===== src/rtl/sqrt_stage.sv =====
// Fixed-point square root stage: floor(sqrt(in_data * 2^FRAC_W)) by MSB-first
// bit guessing. Handles one operation at a time and refuses inputs while busy.
module sqrt_stage #(
  parameter int IN_W   = 20,
  parameter int FRAC_W = 10,
  parameter int OUT_W  = (IN_W + FRAC_W) / 2
) (
  input  logic             clk,
  input  logic             rst_n,
  input  logic             in_valid,
  input  logic [IN_W-1:0]  in_data,
  output logic             in_ready,
  output logic             out_valid,
  output logic [OUT_W-1:0] out_data,
  output logic [1:0]       dbg_state
);

  localparam int RAD_W = IN_W + FRAC_W;
  localparam int SQ_W  = 2 * OUT_W;

  localparam logic [1:0] ST_IDLE = 2'd0;
  localparam logic [1:0] ST_ROOT = 2'd1;
  localparam logic [1:0] ST_DONE = 2'd2;

  localparam logic [OUT_W-1:0] BASE_INIT = {1'b1, {(OUT_W-1){1'b0}}};

  // Handshake: a transfer happens on an edge where in_valid && in_ready.
  // out_valid is a single-cycle strobe with no backpressure.
  logic [1:0]       state_q, state_d;
  logic [RAD_W-1:0] rad_q, rad_d;
  logic [OUT_W-1:0] acc_q, acc_d;
  logic [OUT_W-1:0] base_q, base_d;
  logic             out_valid_q, out_valid_d;
  logic [OUT_W-1:0] out_data_q, out_data_d;

  logic [OUT_W-1:0] trial;
  logic [SQ_W-1:0]  trial_ext;
  logic [SQ_W-1:0]  trial_sq;
  logic [SQ_W-1:0]  rad_ext;

  assign trial     = acc_q | base_q;
  assign trial_ext = SQ_W'(trial);
  // A 2*OUT_W-bit product of two OUT_W-bit values cannot overflow.
  assign trial_sq  = trial_ext * trial_ext;
  assign rad_ext   = SQ_W'(rad_q);

  always_comb begin
    state_d     = state_q;
    rad_d       = rad_q;
    acc_d       = acc_q;
    base_d      = base_q;
    out_valid_d = 1'b0;
    out_data_d  = out_data_q;
    case (state_q)
      ST_IDLE: begin
        if (in_valid) begin
          rad_d   = {in_data, {FRAC_W{1'b0}}};
          acc_d   = '0;
          base_d  = BASE_INIT;
          state_d = ST_ROOT;
        end
      end
      ST_ROOT: begin
        if (trial_sq == rad_ext) begin
          acc_d   = trial;
          state_d = ST_DONE;
        end else begin
          if (trial_sq < rad_ext) begin
            acc_d = trial;
          end
          base_d = base_q >> 1;
          if (base_q[0]) begin
            state_d = ST_DONE;
          end
        end
      end
      ST_DONE: begin
        out_data_d  = acc_q;
        out_valid_d = 1'b1;
        state_d     = ST_IDLE;
      end
      default: begin
        state_d = ST_IDLE;
      end
    endcase
  end

  always_ff @(posedge clk) begin
    if (!rst_n) begin
      state_q     <= ST_IDLE;
      rad_q       <= '0;
      acc_q       <= '0;
      base_q      <= BASE_INIT;
      out_valid_q <= 1'b0;
      out_data_q  <= '0;
    end else begin
      state_q     <= state_d;
      rad_q       <= rad_d;
      acc_q       <= acc_d;
      base_q      <= base_d;
      out_valid_q <= out_valid_d;
      out_data_q  <= out_data_d;
    end
  end

  assign in_ready  = (state_q == ST_IDLE);
  assign out_valid = out_valid_q;
  assign out_data  = out_data_q;
  assign dbg_state = state_q;

endmodule

===== config.mk =====
export PLATFORM = ihp-sg13g2
export DESIGN_NAME = sqrt_stage
export DESIGN_NICKNAME = d
export VERILOG_FILES = /design/src/rtl/sqrt_stage.sv
export SDC_FILE = /design/constraint.sdc
export NUM_CORES = 1
export LEC_CHECK = 0
export BUFFER_PORTS_ARGS = -buffer_cell sg13g2_buf_2
export CORE_MARGIN = 22
export CORE_UTILIZATION = 36
export CTS_CLUSTER_DIAMETER = 80
export DETAILED_ROUTE_END_ITERATION = 7
export SLEW_MARGIN = 20
export SYNTH_ARGS = -nofsm -noshare
export SYNTH_HDL_FRONTEND = slang
export SYNTH_SLANG_ARGS = --single-unit

===== constraint.sdc =====
create_clock -name clk -period 4.4 [get_ports clk]
set_input_delay 0.44 -clock clk [delete_from_list [all_inputs] [get_ports clk]]
set_output_delay 0.44 -clock clk [all_outputs]
set_load 0.1 [all_outputs]

==> run metrics, run 1 <==
outcome complete, but fails checks; failing checks fanout limit, setup timing; die boundary height 336 µm; P&R area growth vs syn 25.5%; drt total wl 84.2 mm; core footprint 83700 µm²; DR vias approximately 22000; most numerous cell in the Yosys netlist nand2_1; # setup viols final 32; pre-CTS WS -0.730 ns; H-tree levels 4; number of synthesized register bits approximately 70; Top-Level Pins 42; delay-heaviest family, CP simple AND/OR/NAND/NOR gates; post-synthesis sequential area ratio 10.9%; CTS sink cnt 68; row count 76; TAP cells 0; crit-path max cell delay 0.21 ns; Buf/Inv on CP 13; GR Overflow Total 0; post-synth cell types 40; setup TNS -13.13 ns; max-fanout violation count 1; hold slack between 0.3 and 0.4 ns; first-pass detailed-route iteration total 5; Critical Path RT 4.49 ns; clock skew about 0.0052 ns; RSZ-0062 raised after global routing true; Syn Inst Count 2720; final worst slack -0.482 ns; ANT cells 0; Startpoint Class flop; vias in the first global route 21500; maximum clock insertion buffer count 2; MaxCap Viol Count 0; Horiz. Die Dim about 340 µm; Slew @ Worst Pin around 0.65 ns; Arrival @ worst endpoint 4.98 ns; total global-route track usage under 10%; minimum clock period 4.88 ns; die area 113000 µm²; RR Endpoint base_q[1]$_SDFFE_PN0P_; Synth area leader dfrbpq_1; worst vdd ir 1820 µV; Starting Density about 37%; residual DRC count 0; post-route ant nets 0; R2R Path Start base_q[10]$_SDFFE_PN0P_; wire length per cell 22.7 µm; clock latency at the later pin of the worst-skew pair ~0.22 ns; post-cts hold buffer count 0; top cells by count, synth 261 x nand2_1, 235 x o21ai_1, 218 x nor2_1, 215 x a21oi_1, 203 x buf_1; crit path max-delay cell type a221oi_1; Tot Pwr 1.96 mW; Final Non-Filler Cells 3702; IO buf count 41; Slew headroom 74.0%; kind of critical path flop to flop; ys flop type dfrbpq_1; CP most frequent cell a221oi_1; leakage power 2990 nW; cts bufs inserted 17; hold path depth 2; top post-synthesis cells by area dfrbpq_1 11%, o21ai_1 7.0%, xnor2_1 6.9%; initial antenna violation count 0; Post-Syn Area per Cell approximately 11 µm²; gp weighted congestion 0.523; slack of the worst reg-to-reg path -0.48 ns; hpwl dp 68.5 mm; share of layout cells above drive strength 1 11.3%; Yosys warning total 1; Placed Area 36200 µm²; CP endpoint kind flop; min-delay worst type flop to flop; first-pass GRT wire length 131 mm; r2r worst-path depth 38; FMAX 205 MHz; CTS tree built; fin util ~46%; critical path peak fanout 8; Worst Hold Path EP out_data[1]$_SDFFE_PN0P_; Synth top area share 10.9%; CTS Root Cell buf_16; design area 38400 µm²; dpl cells 3559; drt initial violations roughly 1500; via/cell ratio roughly 6.1; # nets final 3715; Worst Setup SP base_q[10]$_SDFFE_PN0P_; Slew Viols, Final 0; Synth Cell Area roughly 31000 µm²; Reg clk slew, reported paths 0.03 ns; final hold violation count 0; startpoint of the worst hold path out_data[1]$_SDFFE_PN0P_; largest net degree at the start of global routing 17; power per cell area 50.9 nW/µm²; Tcrit/Tclk final 111%
==> sequential cells by signal, summed over array words and instances, names as in the netlist <==
name       cells
out_valid      1
dbg_state      2
rad_ext       20
base_q        15
acc_q         15
out_data      15
==> power by group <==
group	switching [mW]	total, mW	internal, mW
clock	0.283	0.851	0.565
combinational	0.137	0.235	0.0981
sequential	0.0117	0.870	0.859
total	0.431	1.96	1.52
==> area by class of cell <==
cell class              instances  area, µm²
clock buffers                  17        771
clock inverters                12       65.3
fillers                      5397      45300
inverters                      61        345
multi-input cells            2158      22500
flip-flops and latches         68       3340
tie cells                      68        494
repair buffers               1318      10900
==> layout by cell type (no fill, tap or decap), types with 10 or more instances in the layout <==
master,instances
a21o_1,89
a21oi_1,205
a21oi_2,33
a221oi_1,132
a22oi_1,71
and2_1,63
and3_1,27
and4_1,27
buf_1,1035
buf_16,21
buf_2,212
buf_4,32
buf_8,35
dfrbpq_1,62
inv_1,70
mux2_1,24
nand2_1,255
nand2_2,25
nand2b_1,42
nand3_1,142
nand3b_1,24
nand4_1,63
nor2_1,212
nor2_2,16
nor2b_1,16
nor3_1,83
nor4_1,38
nor4_2,10
o21ai_1,235
or2_1,47
or3_1,46
or4_1,15
tiehi,68
xnor2_1,146
xor2_1,45
==> repair_timing <==
item,CTS,global route
gates resized for setup,62,47
cloned,0,0
endpoints found under the setup margin,32,32
setup buffers,62,59
pin swaps,105,112
==> layer usage <==
| layer | vias to the layer above | wire length, µm | global-route usage, % |
|---|---|---|---|
| Metal3 | 990 | 38400 | 16.2 |
| Metal2 | 9997 | 39200 | 22.2 |
| Metal5 | - | 171 | 0 |
| Metal4 | 24 | 6360 | 0.280 |
| Metal1 | 11500 | - | - |
==> logic make-up (layout without fill, tap and decap cells) <==
| logic type | after synthesis | in the layout | share of synthesized area (%) |
|---|---|---|---|
| xor gates and xnor gates | 191 | 191 | 9.06 |
| muxes | 27 | 27 | 1.73 |
| other | 1 | 68 | 0.0237 |
| buffers and inverters | 493 | 1408 | 16.3 |
| DFF | 68 | 68 | 10.9 |
| and+or+nand+nor | 1169 | 1169 | 34.8 |
| AOI/OAI and AO/OA | 771 | 771 | 27.1 |
==> worst register-to-register path, delay by kind of cell, from the launching register on <==
family,cells,stage delay [ns]
and+or+nand+nor,12,1.59
buffers and inverters,13,1.42
AOI/OAI and AO/OA,10,1.19
xor gates and xnor gates,3,0.34
DFF,1,0.19
==> worst max path at each step <==
stage / cells after the start / slack (ns) / endpoint
after floorplan: 35 / 0.10 / base_q[8]$_SDFFE_PN0P_
after global placement: 37 / -0.69 / acc_q[8]$_SDFFE_PN0P_
after detailed placement: 37 / -0.73 / acc_q[9]$_SDFFE_PN0P_
after CTS: 35 / -0.38 / acc_q[11]$_SDFFE_PN0P_
after global routing: 34 / -0.83 / acc_q[12]$_SDFFE_PN0P_
final: 38 / -0.48 / base_q[1]$_SDFFE_PN0P_
Power figures use the tool's default switching activity.
==> inputs of run 2 (changes only) <==
clock period = 6.1 ns   (was 4.4 ns; I/O delays follow)
==> run 2 against run 1 <==
  * The flow finishes with violations (fanout limit)
  * First-iteration DRC count is 14% lower
  * Worst hold slack hardly changed
  * Non-clock buffer count decreased by 1031
  * Maximum frequency shrank 15%
  * Clock skew up 0.0031 ns
  * Total power down 30%
  * Sequential share of layout area rose by 2.6 points
  * Final cell count fell by 28%
  * Combinational power shrank 42%
  * Largest power group unchanged
==> run metrics, run 2 (same netlist as run 1, synthesis figures left out) <==
crit path max-delay cell type a221oi_1 (unchanged); leakage power 3450 nW (was 2990 nW); crit-path max cell delay 0.32 ns (was 0.21 ns); kind of critical path flop to flop (unchanged); Top-Level Pins 42 (unchanged); core footprint 83700 µm² (unchanged); P&R area growth vs syn -3.63% (was 25.5%); hold slack 0.303 ns (about the same); die area 113000 µm² (unchanged); minimum clock period 5.71 ns (was 4.88 ns); gp weighted congestion 0.556 (was 0.523); most frequent cells in the layout 261 x nand2_1, 235 x o21ai_1, 227 x buf_1 (was 1035 x buf_1, 255 x nand2_1, 235 x o21ai_1); max-fanout violation count 1 (unchanged); power per cell area 46.4 nW/µm² (was 50.9 nW/µm²); min-delay worst type flop to flop (unchanged); vias in the first global route 18100 (was 21500); total global-route track usage 8.42% (was 9.51%); critical path peak fanout 8 (unchanged); worst vdd ir 3700 µV (was 1820 µV); Starting Density 36.6% (unchanged); CTS Root Cell buf_16 (unchanged); IO buf count 41 (unchanged); hpwl dp 61.1 mm (was 68.5 mm); clock skew 0.00822 ns (was 0.00517 ns); Tcrit/Tclk final 93.6% (was 111%); Slew @ Worst Pin 0.550 ns (was 0.652 ns); # setup viols final 0 (was 32); Reg clk slew, reported paths 0.02 ns (was 0.03 ns); CTS sink cnt 68 (unchanged); CTS tree built (unchanged); ANT cells 0 (unchanged); Critical Path RT 6.20 ns (was 4.49 ns); TAP cells 0 (unchanged); commonest non-fill, non-tap cell in the layout nand2_1 (was buf_1); Startpoint Class flop (unchanged); pre-CTS WS 0.382 ns (was -0.730 ns); via/cell ratio 7.12 (was 6.07); largest net degree at the start of global routing 17 (unchanged); DR vias 19000 (was 22500); Horiz. Die Dim 336 µm (unchanged); fin util 35.2% (was 45.9%); share of layout cells above drive strength 1 5.47% (was 11.3%); final hold violation count 0 (unchanged); failing checks fanout limit (was fanout limit, setup timing); maximum clock insertion buffer count 2 (unchanged); cts bufs inserted 17 (unchanged); delay-heaviest family, CP simple AND/OR/NAND/NOR gates (unchanged); post-route ant nets 0 (unchanged); CP endpoint kind flop (unchanged); Slew Viols, Final 0 (unchanged); Buf/Inv on CP 6 (was 13); clock latency at the later pin of the worst-skew pair 0.22 ns (about the same); Arrival @ worst endpoint 5.81 ns (was 4.98 ns); final worst slack 0.388 ns (was -0.482 ns); drt initial violations 1259 (was 1461); GR Overflow Total 0 (unchanged); first-pass GRT wire length 115 mm (was 131 mm); MaxCap Viol Count 0 (unchanged); wire length per cell 27.9 µm (was 22.7 µm); residual DRC count 0 (unchanged); row count 76 (unchanged); Tot Pwr 1.37 mW (was 1.96 mW); first-pass detailed-route iteration total 5 (unchanged); fillers 5729 (was 5397); Slew headroom 78.1% (was 74.0%); initial antenna violation count 0 (unchanged); max reg flops 20 (unchanged); die boundary height 336 µm (unchanged); H-tree levels 4 (unchanged); # nets final 2684 (was 3715); outcome complete, but fails checks (unchanged); setup TNS 0 ns (was -13.13 ns); drt total wl 74.5 mm (was 84.2 mm); FMAX 175 MHz (was 205 MHz)
## run 2: cell count changes in the layout (fill, tap and decap cells not counted), sizes merged
cell	delta
buf	-1031
## run 2: final cells by class
type                            instances  area, µm²  share of cell area, %
Sequential cell                        68       3330                   11.3
Multi-Input combinational cell       2158      22300                   75.5
Inverter                               61        337                   1.14
Timing Repair Buffer                  287       2210                   7.50
Tie cell                               68        494                   1.67
Clock buffer                           17        771                   2.61
Clock inverter                         12       65.3                  0.221
## run 2: routing by layer
metal	up-vias	track usage, %	wire length [µm]
Metal1	9389	-	-
Metal2	8717	18.5	32400
Metal3	864	14.9	35900
Metal4	53	0.477	5590
Metal5	-	0.109	613
## run 2: worst min-delay path: stages (launching register included)
cell and delay, ns:
dfrbpq_1 0.17, a21oi_1 0.07, nor2_1 0.03
## run 2: final timing paths
kind         slack [ns]  depth (start not counted)                       from                   endpoint
max reg2reg        0.39                         31     base_q[5]$_SDFFE_PN0P_     base_q[3]$_SDFFE_PN0P_
min reg2reg        0.30                          2  out_data[14]$_SDFFE_PN0P_  out_data[14]$_SDFFE_PN0P_
min                0.30                          2  out_data[14]$_SDFFE_PN0P_  out_data[14]$_SDFFE_PN0P_
max                0.39                         31     base_q[5]$_SDFFE_PN0P_     base_q[3]$_SDFFE_PN0P_
## run 2: through the flow
step	std cells	instance area, µm²
floorplan	2787	31100
global placement	2625	28500
detailed placement	2625	28500
CTS	2654	29300
global route	2671	29500
finish	2671	29500
## run 2: timing repair
| action | in CTS | in global routing |
|---|---|---|
| setup buffers | 0 | 17 |
| setup endpoints to repair | 0 | 26 |
| gates resized for setup | 0 | 2 |
| hold buffers | 0 | 0 |
## run 2: where the power goes
| part | internal [mW] | total (mW) | switching (mW) |
|---|---|---|---|
| Clock | 0.408 | 0.602 | 0.191 |
| Sequential | 0.619 | 0.629 | 0.00985 |
| Combinational | 0.0432 | 0.137 | 0.0937 |
| Total | 1.07 | 1.37 | 0.295 |
==> inputs of run 3 (changes only) <==
CELL_PAD_IN_SITES_DETAIL_PLACEMENT = 1   (was not set)
CELL_PAD_IN_SITES_GLOBAL_PLACEMENT = 2   (was not set)
PLACE_DENSITY_LB_ADDON = 0.1   (was not set)
==> run 3 against run 2 <==
  * The run still ends with fanout limit unresolved
  * Critical path depth is the same
  * Cell area grew 1.3%
  * Sequential share of layout area shrank 0.14 points
  * Total power grew 2.3%
  * First-iteration DRC count grew 0.56%
  * Setup slack lost 0.032 ns
  * Worst hold slack gained 0.0052 ns
  * Count of clock-buffer cells in the layout is the same
  * Die area is the same
  * Maximum frequency shrank 0.56%
  * Register-to-register slack lost 0.03 ns
  * Clock power grew 5.0%
==> run metrics, run 3 (same netlist as run 1, synthesis figures left out) <==
post-cts hold buffer count 0 (unchanged); share of layout cells above drive strength 1 6.16% (was 5.47%); Final Non-Filler Cells 2711 (was 2671); FMAX 174 MHz (was 175 MHz); most frequent cells in the layout 261 x nand2_1, 253 x buf_1, 235 x o21ai_1 (was 261 x nand2_1, 235 x o21ai_1, 227 x buf_1); max reg flops 20 (unchanged); min-delay worst type flop to flop (unchanged); commonest non-fill, non-tap cell in the layout nand2_1 (unchanged); worst vdd ir 1940 µV (was 3700 µV); # nets final 2724 (was 2684); Tcrit/Tclk final 94.2% (was 93.6%); Clk pwr share 45.1% (was 44.0%); Flop pwr share 44.9% (was 46.0%); crit path max-delay cell type o21ai_1 (was a221oi_1); max-fanout violation count 1 (unchanged); Switching Fraction 23.3% (was 21.6%); Arrival @ worst endpoint 5.84 ns (was 5.81 ns); internal power of the cells 1.07 mW (about the same); kind of critical path flop to flop (unchanged); CTS tree built (unchanged); H-tree levels 4 (unchanged); post-route ant nets 0 (unchanged); hpwl dp 76.4 mm (was 61.1 mm); minimum clock period 5.74 ns (was 5.71 ns); drt total wl 92.7 mm (was 74.5 mm); failing checks fanout limit (unchanged); CTS Root Cell buf_16 (unchanged); maximum clock insertion buffer count 2 (unchanged); Slew @ Worst Pin 0.669 ns (was 0.550 ns); Reg clk slew, reported paths 0.03 ns (was 0.02 ns); CTS sink cnt 68 (unchanged); design area 29900 µm² (was 29500 µm²); Critical Path RT 6.19 ns (was 6.20 ns); drt initial violations 1266 (was 1259); first-pass detailed-route iteration total 5 (unchanged); residual DRC count 0 (unchanged); critical path peak fanout 8 (unchanged); Slew Viols, Final 0 (unchanged); Placed Area 28500 µm² (about the same); cts bufs inserted 17 (unchanged); core footprint 83700 µm² (unchanged); wire length per cell 34.2 µm (was 27.9 µm); Slew headroom 73.3% (was 78.1%); die area 113000 µm² (unchanged); clock latency at the later pin of the worst-skew pair 0.23 ns (was 0.22 ns); row count 76 (unchanged); leakage power 3180 nW (was 3450 nW); crit-path max cell delay 0.39 ns (was 0.32 ns); Startpoint Class flop (unchanged); IO buf count 41 (unchanged); Horiz. Die Dim 336 µm (unchanged); combinational power share 10.0% (about the same); ANT cells 0 (unchanged); largest net degree at the start of global routing 17 (unchanged); DR vias 19400 (was 19000); die boundary height 336 µm (unchanged); # setup viols final 0 (unchanged); Top-Level Pins 42 (unchanged); first-pass GRT wire length 138 mm (was 115 mm); fillers 6582 (was 5729); Tot Pwr 1.40 mW (was 1.37 mW); CP most frequent cell a221oi_1; clock skew 0.00789 ns (was 0.00822 ns); gp weighted congestion 0.520 (was 0.556); total global-route track usage 10.5% (was 8.42%); via/cell ratio 7.14 (was 7.12); GR Overflow Total 0 (unchanged); outcome complete, but fails checks (unchanged); Net Sw Power 0.326 mW (was 0.295 mW); initial antenna violation count 0 (unchanged); Starting Density 36.6% (unchanged); power per cell area 46.9 nW/µm² (was 46.4 nW/µm²); MaxCap Viol Count 0 (unchanged); P&R area growth vs syn -2.42% (was -3.63%); TAP cells 0 (unchanged); dpl cells 2629 (was 2625); vias in the first global route 18800 (was 18100); final hold violation count 0 (unchanged); CP endpoint kind flop (unchanged)
## run 3: cell count changes in the layout (fill, tap and decap cells not counted), sizes merged
cell  delta
buf     +40
## run 3: worst paths after layout
kind / startpoint / to / slack (ns) / cells past startpoint
setup / recovery: base_q[6]$_SDFFE_PN0P_ / acc_q[2]$_SDFFE_PN0P_ / 0.36 / 31
hold / removal: rad_ext[17]$_SDFFE_PN0P_ / rad_ext[17]$_SDFFE_PN0P_ / 0.31 / 2
setup reg to reg: base_q[6]$_SDFFE_PN0P_ / acc_q[2]$_SDFFE_PN0P_ / 0.36 / 31
hold reg to reg: rad_ext[17]$_SDFFE_PN0P_ / rad_ext[17]$_SDFFE_PN0P_ / 0.31 / 2
## run 3: worst max-delay path, delay by kind of cell, from the launching register on
family          cells  cell delay, ns
flops               1            0.25
xor+xnor            5            0.75
simple gates        9            1.59
compound gates     11            1.96
buf+inv             6            1.03
## run 3: power groups by stage
stage,Sequential [mW],Clock (mW),Combinational [mW]
floorplan,0.633,0,0.112
global placement,0.633,0,0.139
detailed placement,0.634,0,0.140
CTS,0.628,0.647,0.141
global route,0.629,0.666,0.156
finish,0.628,0.632,0.140
## run 3: cell type report
| cell class | instances | area (µm²) | area share, % |
|---|---|---|---|
| clock buffers | 17 | 771 | 2.58 |
| clock inverters | 12 | 65.3 | 0.219 |
| inverters | 61 | 337 | 1.13 |
| multi-input cells | 2158 | 22300 | 74.7 |
| flip-flops and latches | 68 | 3330 | 11.2 |
| tie cells | 68 | 494 | 1.65 |
| repair buffers | 327 | 2550 | 8.54 |
## run 3: per-stage QoR
stage | worst slack, ns | setup TNS [ns] | utilization, % | hold WS, ns
after detailed placement | 0.0111 | 0 | 34.1 | 0.305
final | 0.356 | 0 | 35.7 | 0.309
after CTS | 0.178 | 0 | 35.1 | 0.312
after global routing | -0.0305 | -0.0983 | 35.7 | 0.328
after floorplan | 1.80 | 0 | - | 0.280
after global placement | 0.118 | 0 | 34.1 | 0.301
## run 3: what timing repair did
item	4_1_cts	5_1_grt
setup buffers	1	52
cloned	0	0
setup endpoints to repair	8	30
pin swaps	0	20
resized for setup	0	10
## run 3: layer usage
metal	track usage [%]	vias to the layer above	routed length [µm]
Metal1	-	9474	-
Metal2	26.4	9265	47800
Metal3	15.8	614	39100
Metal4	0.856	16	5320
Metal5	0.173	-	426
